## src/rtl/oaram_writer.sv

```systemverilog
// oaram_writer: zero-run-length compresses a stream of post-ReLU activations
// into (value, zero-count) entries and writes them to the output activation RAM.
// Channel groups are delimited by in_last; the write pointer persists across groups.
module oaram_writer #(
  parameter int RAM_WIDTH   = 10,
  parameter int INDEX_WIDTH = 4
) (
  input  logic                   clk,
  input  logic                   reset_n,
  input  logic                   in_valid,
  input  logic [7:0]             in_value,
  input  logic                   in_last,
  output logic                   in_ready,
  output logic [7:0]             oaram_value,
  output logic [INDEX_WIDTH-1:0] oaram_indices_value,
  output logic [RAM_WIDTH-1:0]   oaram_address,
  output logic                   oaram_write_enable,
  output logic                   group_done,
  output logic [RAM_WIDTH:0]     group_entry_count,
  output logic                   oaram_full
);

  localparam logic [INDEX_WIDTH-1:0] MAXRUN = '1;

  typedef enum logic {RUN, DONE} state_t;

  state_t                 state_q, state_d;
  logic [INDEX_WIDTH-1:0] zrun_q, zrun_d;
  logic [RAM_WIDTH-1:0]   ptr_q, ptr_d;
  logic [RAM_WIDTH:0]     count_q, count_d;
  logic                   full_q, full_d;
  logic [7:0]             value_q, value_d;
  logic [INDEX_WIDTH-1:0] idx_q, idx_d;
  logic [RAM_WIDTH-1:0]   addr_q, addr_d;
  logic                   we_q, we_d;

  logic accept;
  logic emit;

  // Next-state: run-length tracking, entry emission, pointer/count/full, group FSM
  always_comb begin
    state_d = state_q;
    zrun_d  = zrun_q;
    ptr_d   = ptr_q;
    count_d = count_q;
    full_d  = full_q;
    value_d = value_q;
    idx_d   = idx_q;
    addr_d  = addr_q;
    we_d    = 1'b0;

    accept = in_valid && (state_q == RUN);
    // A zero at max run emits value 0 with idx = zrun_q = MAXRUN,
    // so nonzero entries and max-run zero entries share the same write path.
    emit   = accept && ((in_value != 8'd0) || (zrun_q == MAXRUN));

    unique case (state_q)
      RUN: begin
        if (emit) begin
          zrun_d = '0;
          if (!full_q) begin
            we_d    = 1'b1;
            value_d = in_value;
            idx_d   = zrun_q;
            addr_d  = ptr_q;
            count_d = count_q + (RAM_WIDTH+1)'(1);
            if (ptr_q == '1) full_d = 1'b1;
            else             ptr_d  = ptr_q + RAM_WIDTH'(1);
          end
        end else if (accept) begin
          zrun_d = zrun_q + INDEX_WIDTH'(1);
        end
        if (accept && in_last) begin
          zrun_d  = '0;
          state_d = DONE;
        end
      end
      DONE: begin
        count_d = '0;
        state_d = RUN;
      end
      default: state_d = RUN;
    endcase
  end

  // State and registered RAM-side outputs, all cleared asynchronously
  always_ff @(posedge clk or negedge reset_n) begin
    if (!reset_n) begin
      state_q <= RUN;
      zrun_q  <= '0;
      ptr_q   <= '0;
      count_q <= '0;
      full_q  <= 1'b0;
      value_q <= '0;
      idx_q   <= '0;
      addr_q  <= '0;
      we_q    <= 1'b0;
    end else begin
      state_q <= state_d;
      zrun_q  <= zrun_d;
      ptr_q   <= ptr_d;
      count_q <= count_d;
      full_q  <= full_d;
      value_q <= value_d;
      idx_q   <= idx_d;
      addr_q  <= addr_d;
      we_q    <= we_d;
    end
  end

  // in_ready is gated by reset_n so it reads 0 while reset is held
  assign in_ready            = reset_n && (state_q == RUN);
  assign group_done          = (state_q == DONE);
  assign group_entry_count   = group_done ? count_q : '0;
  assign oaram_value         = value_q;
  assign oaram_indices_value = idx_q;
  assign oaram_address       = addr_q;
  assign oaram_write_enable  = we_q;
  assign oaram_full          = full_q;

endmodule
```

## config.mk

```make
export PLATFORM = asap7
export DESIGN_NAME = oaram_writer
export DESIGN_NICKNAME = d
export VERILOG_FILES = /design/src/rtl/oaram_writer.sv
export SDC_FILE = /design/constraint.sdc
export NUM_CORES = 1
export LEC_CHECK = 0
export BUFFER_PORTS_ARGS = -buffer_cell BUFx4_ASAP7_75t_R
export CAP_MARGIN = 20
export CORE_MARGIN = 1.5
export CORE_UTILIZATION = 51
export CORNER = TC
export DETAILED_ROUTE_END_ITERATION = 10
export GPL_TIMING_DRIVEN = 0
export PLACE_DENSITY = 0.78
export SYNTH_ARGS = -nofsm -noshare
export SYNTH_HDL_FRONTEND = slang
export SYNTH_SLANG_ARGS = --single-unit
export TNS_END_PERCENT = 10
```

## constraint.sdc

```tcl
# times in ps, capacitances in fF
create_clock -name clk -period 320 [get_ports clk]
set_input_delay 48 -clock clk [delete_from_list [all_inputs] [get_ports clk]]
set_output_delay 48 -clock clk [all_outputs]
set_load 1 [all_outputs]
```

==> results of run 1 <==
==> where the power goes <==
part	switching [mW]	total, mW	leakage, nW	internal (mW)
clock network	0.0583	0.0803	0.588	0.0220
logic	0.0147	0.0227	33.3	0.00797
registers	0.00216	0.116	7.73	0.114
==> repair_timing <==
action | 4_1_cts | 5_1_grt
setup buffers | 1 | 6
pin swaps | 1 | 1
setup endpoints to repair | 34 | 11
gates resized for setup | 1 | 2
==> per-stage QoR <==
step | cell area (µm²) | utilization, % | worst slack (ps)
final | 46.2 | 68.2 | 5.01
after floorplan | 38.2 | - | -2.87
after global placement | 44.9 | 66.2 | -36.7
after CTS | 45.6 | 67.3 | -2.23
after detailed placement | 44.9 | 66.2 | -38.5
after global routing | 46.2 | 68.2 | -0.501
==> synth_stat cells (all sizes together) (7+ instances only) <==
cell type  number
AND3           13
OA21           15
OR4             7
BUF            11
NOR2           16
OAI21          12
NAND2          13
AND2           15
XNOR2           8
INV            34
OR3            13
AO21           11
DFFASRHQN      50
==> path summary, 6_finish.rpt <==
path / endpoint / from / slack, ps
max: count_q[10]$_DFFE_PN0P_ / count_q[1]$_DFFE_PN0P_ / 5
min in group clk: group_done$_DFF_PN0_ / in_last / 6
max in group asynchronous: count_q[1]$_DFFE_PN0P_ / reset_n / 277
max reg2reg: count_q[10]$_DFFE_PN0P_ / count_q[1]$_DFFE_PN0P_ / 5
min: oaram_write_enable$_DFF_PN0_ / reset_n / 2
min reg2reg: ptr_q[9]$_DFFE_PN0P_ / ptr_q[9]$_DFFE_PN0P_ / 57
==> flip-flops by register name, summed over array words and instances, names as in the netlist <==
| name | cells |
|---|---|
| zrun_q | 4 |
| count_q | 11 |
| oaram_address | 10 |
| oaram_write_enable | 1 |
| oaram_full | 1 |
| group_done | 1 |
| oaram_indices_value | 4 |
| ptr_q | 10 |
| oaram_value | 8 |
==> metal layers <==
layer	vias to the layer above	routed length [µm]
M7	-	0
M3	140	316
M6	0	0
M2	1345	249
M4	31	59
M5	0	16
M1	919	-
==> layout make-up <==
type                            instances  area [µm²]  area share [%]
Buffer                                 11        1.53            3.31
Multi-Input combinational cell        138        14.1            30.5
Inverter                               34        1.59            3.44
Timing Repair Buffer                   55        5.51            11.9
Clock inverter                          2       0.160           0.347
Sequential cell                        50        19.0            41.0
Tie cell                               50        2.19            4.73
Clock buffer                            6       0.437           0.946
Tap cell                               60        1.75            3.79
==> critical path, delay by kind of cell (launching register included) <==
kind,cells,cell delay [ps]
AOI/OAI and AO/OA,1,18
and+or+nand+nor,4,199
DFF,1,84
==> placed cells by master, fill, tap and decap left out, drive strengths merged <==
cell type and instances:
BUF 72, DFFASRHQN 50, TIEHI 50, INV 36, NOR2 16, OA21 15
AND2 15, AND3 13, OR3 13, NAND2 13, OAI21 12, AO21 11
XNOR2 8, OR4 7, XOR2 3, AND4 3, OR2 2, OR5 2
AOI21 2, AOI211 1, OA211 1, NOR3 1
==> logic make-up (layout without fill, tap and decap cells) <==
group,after synthesis,count (layout),synth area share [%]
AOI/OAI and AO/OA,42,42,12.2
xor gates and xnor gates,11,11,5.13
buffers and inverters,45,108,8.61
DFF,50,50,52.5
other,1,50,0.121
and+or+nand+nor,85,85,21.4
==> results, run 1 <==
- Measured in cells, the most critical reg-to-reg path has a length of 5.
- The via count of the first global-routing pass is ~2,200.
- The routability-driven placement congestion ratio is 0.509.
- The count of mapped cells out of synthesis is 234.
- The clock buffer count from CTS is 5.
- The number of buffers added to fix hold violations after cts is 0.
- The signal on the critical path passes through OR4x1 > OR5x1 > OR4x1 > OAI21x1 > AND3x1.
- On the worst path, the slowest cell contributes a delay of 84 ps.
- Counting flops and latches in the post-synthesis netlist gives 50.
- The core outline area is 67.8 µm².
- The floorplan step set the die height to 11.4 µm.
- The die footprint is 130 µm².
- The run finished with clean final reports.
- The min-delay analysis places its worst path in the category in2async.
- The post-synthesis to final-layout area growth is 28.1%.
- Adding up every negative setup slack in the final design gives 0 ps.
- For the finished layout, the period the worst path requires is 315 ps.
- The layer carrying the most global-route usage is M2.
- The worst setup path is of the reg2reg kind.
- After detailed routing, the average wire length per cell comes to roughly 1.6 µm.
- The number of max-cap violations is 0.
- For this run, the number of Yosys warnings is 1.
- In the routed layout, each cell is associated on average with a via count of 6.00.
- The post-route clock skew is 6.62 ps.
- The wire length of the first global-routing pass is 1.06 mm.
- During placement, the flow inserted port buffers numbering 48.
- DFFASRHQNx1 takes more of the synthesized area than any other cell.
- The number of library cell types mapped by synthesis is 26.
- The upper clock frequency limit is 3170 MHz.
- The share of async-settable or async-resettable flops after synthesis is 100%.
- The number of buffers on the longest clock path is 2.
- The cell at the root of the clock tree is BUFx2.
- The total vias in the final route is around 2,400.
- The clock drives 50 sinks.
- The number of placed instances with taps included is around 390.
- The finished layout holds around 400 standard cells, fillers aside.
- The site row count is 30.
- The M4 global-route usage is under 10%.
- The count of nets left with antenna violations after detail routing is 0.
- The standard cell with the maximum stage delay on the critical path is DFFASRHQNx1.
- The most used flip-flop cell after synthesis is DFFASRHQNx1.
- The worst setup path is captured at a flip-flop.
- The DRC violations left is 0.
- The source-to-sink clock delay at the later pin of the worst-skew pair is 58 ps.
- Across every metal layer, demand over resource in global routing totals 6.07%.
- The total wire length is 642 µm.
- The DRC violation total after the first TritonRoute iteration is 70.
- The final hold violation count is 0.
- The final worst hold slack is roughly 1.9 ps.
- Global routing used 14.5% of the available M2 tracks.
- The count of antenna diodes in the layout is 0.
- The synthesized area per cell is 0.154 µm².
- The HPWL after detailed placement is 483 µm.
- The category of the worst setup path launch point is a flip-flop.
- The post-route total power is 0.219 mW.
- The chip width is 11.4 µm.
- After clock tree synthesis, the clock-pin slew on the worst setup and hold paths is ~44 ps.
- In this run the worst path has a maximum fanout of 5.
- For this configuration, the core starts out at a cell density of 53.2%.
- Entering global routing, the biggest net connects 52 pins.
- The cell area after technology mapping is 36.1 µm².
- IR analysis of the VDD net gives a maximum drop of 1.43 mV.
- The max-slew violation count is 0.
- The total global routing overflow is 0.
- Headroom to the max-slew limit came out at between 60% and 70%.
- After synthesis, the cell types taking the most area are DFFASRHQNx1 (53%), OA21x2 (4.2%), INVx1 (4.0%).
- Setup repair after global routing could not meet its margin everywhere.
- The detailed-routing iteration count for the pre-antenna-repair pass is 2.
- The I/O pin total is 49.
- Dividing the final minimum period by the clock period gives 98.4%.
- The filler cells instantiated in the layout total 355.
- Global routing consumed, on the M3 layer, a little under an eighth of the routing resources.
- At the pin with the least slew margin, the transition time is roughly 130 ps.
- For the worst setup path, the data arrival time is about 360 ps.
- In this run the static leakage power is 41.6 nW.
- The proportion of synthesized chip area in sequential cells is 52.5%.
- In this design, the critical path's most frequently occurring cell is OR4x1.
- The required time of the critical path is roughly 360 ps.
- The net count reported at finish is 357.
- Setup violations remaining at the end of the flow were counted as 0.
- The ratio of total power to cell area is 4730 nW/µm².
- The top cell type by area accounts for 52.5% of the synthesized area.
- TritonCTS built the clock tree.
- Of the cells placed in the final design, the portion with a size suffix greater than 1 is about a third.
- CTS built an H-tree with a depth of 2.
Note: power is estimated with default switching activity, not from simulation.
==> inputs of run 2 (changes only) <==
CAP_MARGIN = not set   (was 20)
CORE_UTILIZATION = 56   (was 51)
PLACE_DENSITY = 0.81   (was 0.78)
clock period = 290 ps   (was 320 ps; I/O delays follow)
==> results, run 2 (synthesis gave the netlist of run 1 again) <==
- Run status: complete, but fails checks (was completed).
- The final reports fail on hold timing.
- The count of input and output buffers is 48 (unchanged).
- The category of the worst setup path launch point is a flip-flop (unchanged).
- The transition time of the tightest slew-check pin is 138 ps (was 126 ps).
- The number of placed instances with taps included was 389 (was 391).
- The detailed-routing iteration count for the pre-antenna-repair pass is 2 (unchanged).
- The required time of the critical path is 332 ps (was 362 ps).
- The total wire length is 681 µm (was 642 µm).
- The ratio of total power to cell area was 5140 nW/µm² (was 4730 nW/µm²).
- The largest register by flop count was count_q (unchanged).
- The CTS clock-pin slew for the worst setup and hold paths was 45 ps (was 44 ps).
- The post-route clock skew is 6.49 ps (was 6.62 ps).
- The post-route total power is 0.244 mW (was 0.219 mW).
- The number of sinks driven by the clock tree is 50 (unchanged).
- The number of max-cap violations came to 0 (unchanged).
- The final worst hold slack is -4.44 ps (was 1.90 ps).
- The largest vdd supply drop is 2.41 mV (was 1.43 mV).
- The DRC violations left is 0 (unchanged).
- The signal arrival time at the worst endpoint is 329 ps (was 357 ps).
- The total global routing overflow was 0 (unchanged).
- The number of flip-flops in the largest register is 11 (unchanged).
- The die span in y was 11.0 µm (was 11.4 µm).
- The worst slew slack as a fraction of its limit is 56.9% (was 60.7%).
- The final critical-path required period is 287 ps (was 315 ps).
- The source-to-sink clock delay at the later pin of the worst-skew pair is 57 ps (was 58 ps).
- The worst hold path class is in2async (unchanged).
- The clock tree from TritonCTS is built (unchanged).
- The maximum level of the CTS H-tree is 2 (unchanged).
- The pin count of the biggest net entering global routing came to 52 (unchanged).
- The final setup violation count is 0 (unchanged).
- The leakage power summed over all cells is 44.3 nW (was 41.6 nW).
- The cell at the root of the clock tree is BUFx2 (unchanged).
- The total vias in the final route is 2,515 (was 2,435).
- The net count reported at finish is 370 (was 357).
- The wire length of the first global-routing pass is 1.11 mm (was 1.06 mm).
- The type of the worst setup path is reg2reg (unchanged).
- RSZ-0062 raised after global routing: true (unchanged).
- The critical path endpoint category is a flip-flop (unchanged).
- The post-synthesis to final-layout area growth was 31.3% (was 28.1%).
- The routability-driven placement congestion ratio is 0.517 (was 0.509).
- The share of layout cells above drive strength 1 is 35.5% (was 32.9%).
- The half-perimeter wire length after detailed placement is 490 µm (was 483 µm).
- The number of vias per cell after detailed routing is 6.05 (was 6.00).
- The core outline area was 62.6 µm² (was 67.8 µm²).
- The count of antenna diodes in the layout was 0 (unchanged).
- The final hold violation count is 10 (was 0).
- Commonest non-fill, non-tap cells in the layout: DFFASRHQNx1 (50), TIEHIx1 (50), BUFx4 (48), INVx1 (33), BUFx3 (19) (was DFFASRHQNx1 (50), TIEHIx1 (50), BUFx4 (48), INVx1 (33), NOR2x1 (16)).
- The DRC violation total after the first TritonRoute iteration is 58 (was 70).
- The largest fanout on the critical path is 5 (unchanged).
- The routed wirelength normalized by instance count is 1.64 µm (was 1.58 µm).
- The die footprint is 122 µm² (was 130 µm²).
- The final worst-path cycle share came to 99.0% (was 98.4%).
- The starting density of the core is 57.7% (was 53.2%).
- The post-route non-filler standard cell count is 416 (was 406).
- The clock buffer count from CTS came to 5 (unchanged).
- The final non-filler cell area is 47.4 µm² (was 46.2 µm²).
- The post-detailed-placement cell area is 44.8 µm² (was 44.9 µm²).
- The total routing resource utilization after global routing is 6.82% (was 6.07%).
- The chip width is 11.0 µm (was 11.4 µm).
- The final standard cell utilization of the core is 75.7% (was 68.2%).
- The upper clock frequency limit is 3480 MHz (was 3170 MHz).
- The via count of the first global-routing pass is 2,358 (was 2,185).
- The I/O pin total is 49 (unchanged).
- The site row count was 29 (was 30).
- The count of nets left with antenna violations after detail routing came to 0 (unchanged).
- The max-slew violation count is 0 (unchanged).
- The number of buffers on the longest clock path is 2 (unchanged).
==> run 2: changes by cell type in the layout (fill, tap and decap cells not counted), sizes merged <==
cell | previous run | this run
BUF | 72 | 84
==> run 2: metrics by stage <==
stage / worst slack (ps) / setup TNS, ps
2_1_floorplan: -32.9 / -313
3_3_place_gp: -61.9 / -1572
3_5_place_dp: -62.7 / -1614
4_1_cts: 1.01 / 0
5_1_grt: -5.01 / -15.7
6_report: 2.83 / 0
==> run 2: layout make-up <==
cell class | instances | area, µm²
well taps | 58 | 1.69
flip-flops and latches | 50 | 19.0
repair buffers | 68 | 6.62
tie cells | 50 | 2.19
plain buffers | 11 | 1.68
fillers | 326 | 15.2
inverters | 34 | 1.59
clock inverters | 2 | 0.175
multi-input cells | 138 | 14.1
clock buffers | 5 | 0.365
==> run 2: per-layer routing <==
metal	up-vias	share of wire [%]	wire length [µm]	global-route usage, %
M7	-	0	0	0
M6	0	0	0	0
M5	0	2.2	15	1.45
M4	24	11	72	2.38
M3	171	50	338	13.9
M2	1379	37	254	15.4
M1	941	-	-	-
==> run 2: worst max-delay path, cell delays in order, from the launching register on <==
cell         delay, ps
DFFASRHQNx1         72
OR4x1               56
OR5x1               53
OR4x1               50
OAI21x1             16
AND3x1              26
==> run 2: repair_timing <==
action | 4_1_cts | 5_1_grt
resized for setup | 4 | 3
hold buffers | 0 | 2
pin swaps | 2 | 5
endpoints found under the setup margin | 46 | 17
setup buffers | 15 | 3
hold endpoints to repair | 0 | 1
==> run 2: path summary, 6_finish.rpt <==
check / startpoint / to / depth (start not counted) / slack (ps)
setup / recovery: count_q[0]$_DFFE_PN0P_ / count_q[10]$_DFFE_PN0P_ / 5 / 3
hold / removal: reset_n / oaram_address[1]$_DFFE_PN0P_ / 1 / -4
setup reg to reg: count_q[0]$_DFFE_PN0P_ / count_q[10]$_DFFE_PN0P_ / 5 / 3
hold reg to reg: ptr_q[9]$_DFFE_PN0P_ / ptr_q[9]$_DFFE_PN0P_ / 1 / 58
max in group asynchronous: reset_n / oaram_address[6]$_DFFE_PN0P_ / 1 / 248
min in group clk: in_valid / group_done$_DFF_PN0_ / 3 / 19
==> run 2: report_power, final <==
| part | total (mW) | switching (mW) | internal (mW) |
|---|---|---|---|
| combinational | 0.0305 | 0.0185 | 0.0120 |
| sequential | 0.127 | 0.00129 | 0.125 |
| clock | 0.0865 | 0.0652 | 0.0213 |
| total | 0.244 | 0.0849 | 0.159 |
==> inputs of run 3 (changes only) <==
==> constraint.sdc (replaced) <==
# times in ps, capacitances in fF
create_clock -name clk -period 290 [get_ports clk]
set_input_delay 58 -clock clk [delete_from_list [all_inputs] [get_ports clk]]
set_output_delay 58 -clock clk [all_outputs]
set_load 1 [all_outputs]
==> results, run 3 (synthesis gave the netlist of run 1 again) <==
- The largest register by flop count is count_q (unchanged).
- The number of placed instances with taps included is 389 (unchanged).
- The chip width is 11.0 µm (unchanged).
- The endpoint of the worst register-to-register path is count_q[10]$_DFFE_PN0P_ (unchanged).
- The DRC violations left was 0 (unchanged).
- The ratio of total power to cell area is 5100 nW/µm² (was 5140 nW/µm²).
- The post-detailed-placement cell area is 44.8 µm² (unchanged).
- The post-route total power is 0.245 mW (was 0.244 mW).
- The worst hold path class is in2async (unchanged).
- The clock tree from TritonCTS is built (unchanged).
- The number of flip-flops in the largest register came to 11 (unchanged).
- The number of sinks driven by the clock tree is 50 (unchanged).
- The total wire length is 685 µm (was 681 µm).
- The category of the worst setup path launch point is a flip-flop (unchanged).
- The standard cell with the maximum stage delay on the critical path was DFFASRHQNx1 (unchanged).
- The length in cells of the worst reg-to-reg path is 5 (unchanged).
- The largest vdd supply drop was 2.08 mV (was 2.41 mV).
- The final worst hold slack is 10.2 ps (was -4.44 ps).
- The worst slew slack as a fraction of its limit is 56.1% (was 56.9%).
- The signal arrival time at the worst endpoint is 328 ps (was 329 ps).
- The most frequent cell on the critical path was OR4x1 (unchanged).
- The final critical-path required period is 286 ps (was 287 ps).
- The pin count of the biggest net entering global routing was 52 (unchanged).
- The I/O pin total was 49 (unchanged).
- The post-route clock skew is 5.88 ps (was 6.49 ps).
- The total vias in the final route came to 2,503 (was 2,515).
- The upper clock frequency limit is 3490 MHz (was 3480 MHz).
- The total routing resource utilization after global routing came to 6.77% (was 6.82%).
- The largest fanout on the critical path came to 5 (unchanged).
- The type of the worst setup path was reg2reg (unchanged).
- The die footprint is 122 µm² (unchanged).
- The setup slack on the worst flop-to-flop path was 4 ps (was 3 ps).
- The clock buffer count from CTS is 5 (unchanged).
- The wire length of the first global-routing pass was 1.10 mm (was 1.11 mm).
- The count of input and output buffers is 48 (unchanged).
- The number of buffers added to fix hold violations after cts came to 0 (unchanged).
- The number of vias per cell after detailed routing is 5.95 (was 6.05).
- The cell at the root of the clock tree is BUFx2 (unchanged).
- The post-synthesis to final-layout area growth is 32.8% (was 31.3%).
- The source-to-sink clock delay at the later pin of the worst-skew pair is 58 ps (was 57 ps).
- The final hold violation count is 0 (was 10).
- The CTS clock-pin slew for the worst setup and hold paths came to 45 ps (about the same).
- The net count reported at finish is 375 (was 370).
- The site row count is 29 (unchanged).
- The detailed-routing iteration count for the pre-antenna-repair pass is 3 (was 2).
- The maximum level of the CTS H-tree was 2 (unchanged).
- The half-perimeter wire length after detailed placement is 490 µm (unchanged).
- The final setup violation count came to 0 (unchanged).
- The starting density of the core was 57.7% (unchanged).
- The core outline area came to 62.6 µm² (unchanged).
- The post-route non-filler standard cell count came to 421 (was 416).
- Crit-path cells: OR4x1 > OR5x1 > OR4x1 > OAI21x1 > AND3x1 (unchanged).
- The total global routing overflow is 0 (unchanged).
- The count of antenna diodes in the layout is 0 (unchanged).
- The final worst-path cycle share is 98.7% (was 99.0%).
- The routed wirelength normalized by instance count was 1.63 µm (was 1.64 µm).
- Run status: completed (was complete, but fails checks).
- The via count of the first global-routing pass was 2,344 (was 2,358).
- The transition time of the tightest slew-check pin was 140 ps (was 138 ps).
- The die span in y is 11.0 µm (unchanged).
- The count of nets left with antenna violations after detail routing is 0 (unchanged).
- The final-layout fill cell count is 319 (was 326).
- The routability-driven placement congestion ratio is 0.517 (unchanged).
- The number of max-cap violations came to 0 (unchanged).
- The leakage power summed over all cells is 45.8 nW (was 44.3 nW).
- The share of layout cells above drive strength 1 is 36.4% (was 35.5%).
- The critical path endpoint category is a flip-flop (unchanged).
- The max-slew violation count is 0 (unchanged).
- The required time of the critical path is 332 ps (about the same).
- Commonest non-fill, non-tap cells in the layout: DFFASRHQNx1 (50), TIEHIx1 (50), BUFx4 (48), INVx1 (33), BUFx3 (25) (was DFFASRHQNx1 (50), TIEHIx1 (50), BUFx4 (48), INVx1 (33), BUFx3 (19)).
- The reg-to-reg startpoint was count_q[0]$_DFFE_PN0P_ (unchanged).
- The number of buffers on the longest clock path is 2 (unchanged).
- The final non-filler cell area is 47.9 µm² (was 47.4 µm²).
- The DRC violation total after the first TritonRoute iteration was 70 (was 58).
- The delay contributed by the slowest stage of the critical path is 72 ps (about the same).
## run 3: changes by cell type in the layout (fill, tap and decap cells not counted), sizes merged
cell  change
BUF       +5
## run 3: what timing repair did
| item | 4_1_cts | 5_1_grt |
|---|---|---|
| endpoints found under the setup margin | 57 | 23 |
| endpoints found under the hold margin | 0 | 0 |
| pin swaps | 2 | 11 |
| resized for setup | 6 | 6 |
| setup buffers | 14 | 11 |
## run 3: power by group
| part | switching, mW | internal (mW) | total (mW) |
|---|---|---|---|
| clock network | 0.0651 | 0.0213 | 0.0864 |
| logic | 0.0188 | 0.0127 | 0.0315 |
| registers | 0.00129 | 0.125 | 0.127 |
## run 3: area by class of cell
type	instances	area (µm²)	area share, %
plain buffers	11	1.78	3.71
clock buffers	5	0.365	0.760
clock inverters	2	0.175	0.365
inverters	34	1.59	3.32
multi-input cells	138	14.1	29.4
flip-flops and latches	50	19.0	39.5
well taps	58	1.69	3.53
tie cells	50	2.19	4.56
repair buffers	73	7.09	14.8
## run 3: stage by stage
stage                     worst slack, ps  util [%]  setup TNS, ps
after floorplan                     -32.9         -           -370
after global placement              -76.4      71.6          -2091
after detailed placement            -77.2      71.6          -2144
after CTS                           -4.99      74.7          -5.66
after global routing                -2.23      76.6          -3.61
final                                3.64      76.6              0
## run 3: worst max-delay path: cells and delay by family, from the launching register on
| family | cells | cell delay [ps] |
|---|---|---|
| AO/OA/AOI/OAI | 1 | 17 |
| flip-flops | 1 | 72 |
| AND/OR/NAND/NOR | 4 | 182 |
## run 3: how the worst max path moves through the flow
stage | depth (start not counted) | slack [ps] | from | end
after CTS | 5 | -5 | count_q[3]$_DFFE_PN0P_ | count_q[10]$_DFFE_PN0P_
final | 5 | 4 | count_q[0]$_DFFE_PN0P_ | count_q[10]$_DFFE_PN0P_
after detailed placement | 10 | -77 | in_value[5] | oaram_indices_value[1]$_DFFE_PN0P_
after floorplan | 8 | -33 | zrun_q[1]$_DFFE_PN0P_ | ptr_q[3]$_DFFE_PN0P_
after global routing | 5 | -2 | count_q[0]$_DFFE_PN0P_ | count_q[10]$_DFFE_PN0P_
after global placement | 10 | -76 | in_value[5] | oaram_indices_value[2]$_DFFE_PN0P_
## run 3: layer usage
layer / routed length, µm / vias up / global-route usage (%)
M3: 341 / 163 / 13.8
M4: 71 / 26 / 2.38
M1: - / 950 / -
M6: 0 / 0 / 0
M5: 16 / 0 / 1.45
M2: 255 / 1364 / 15.4
M7: 0 / - / 0
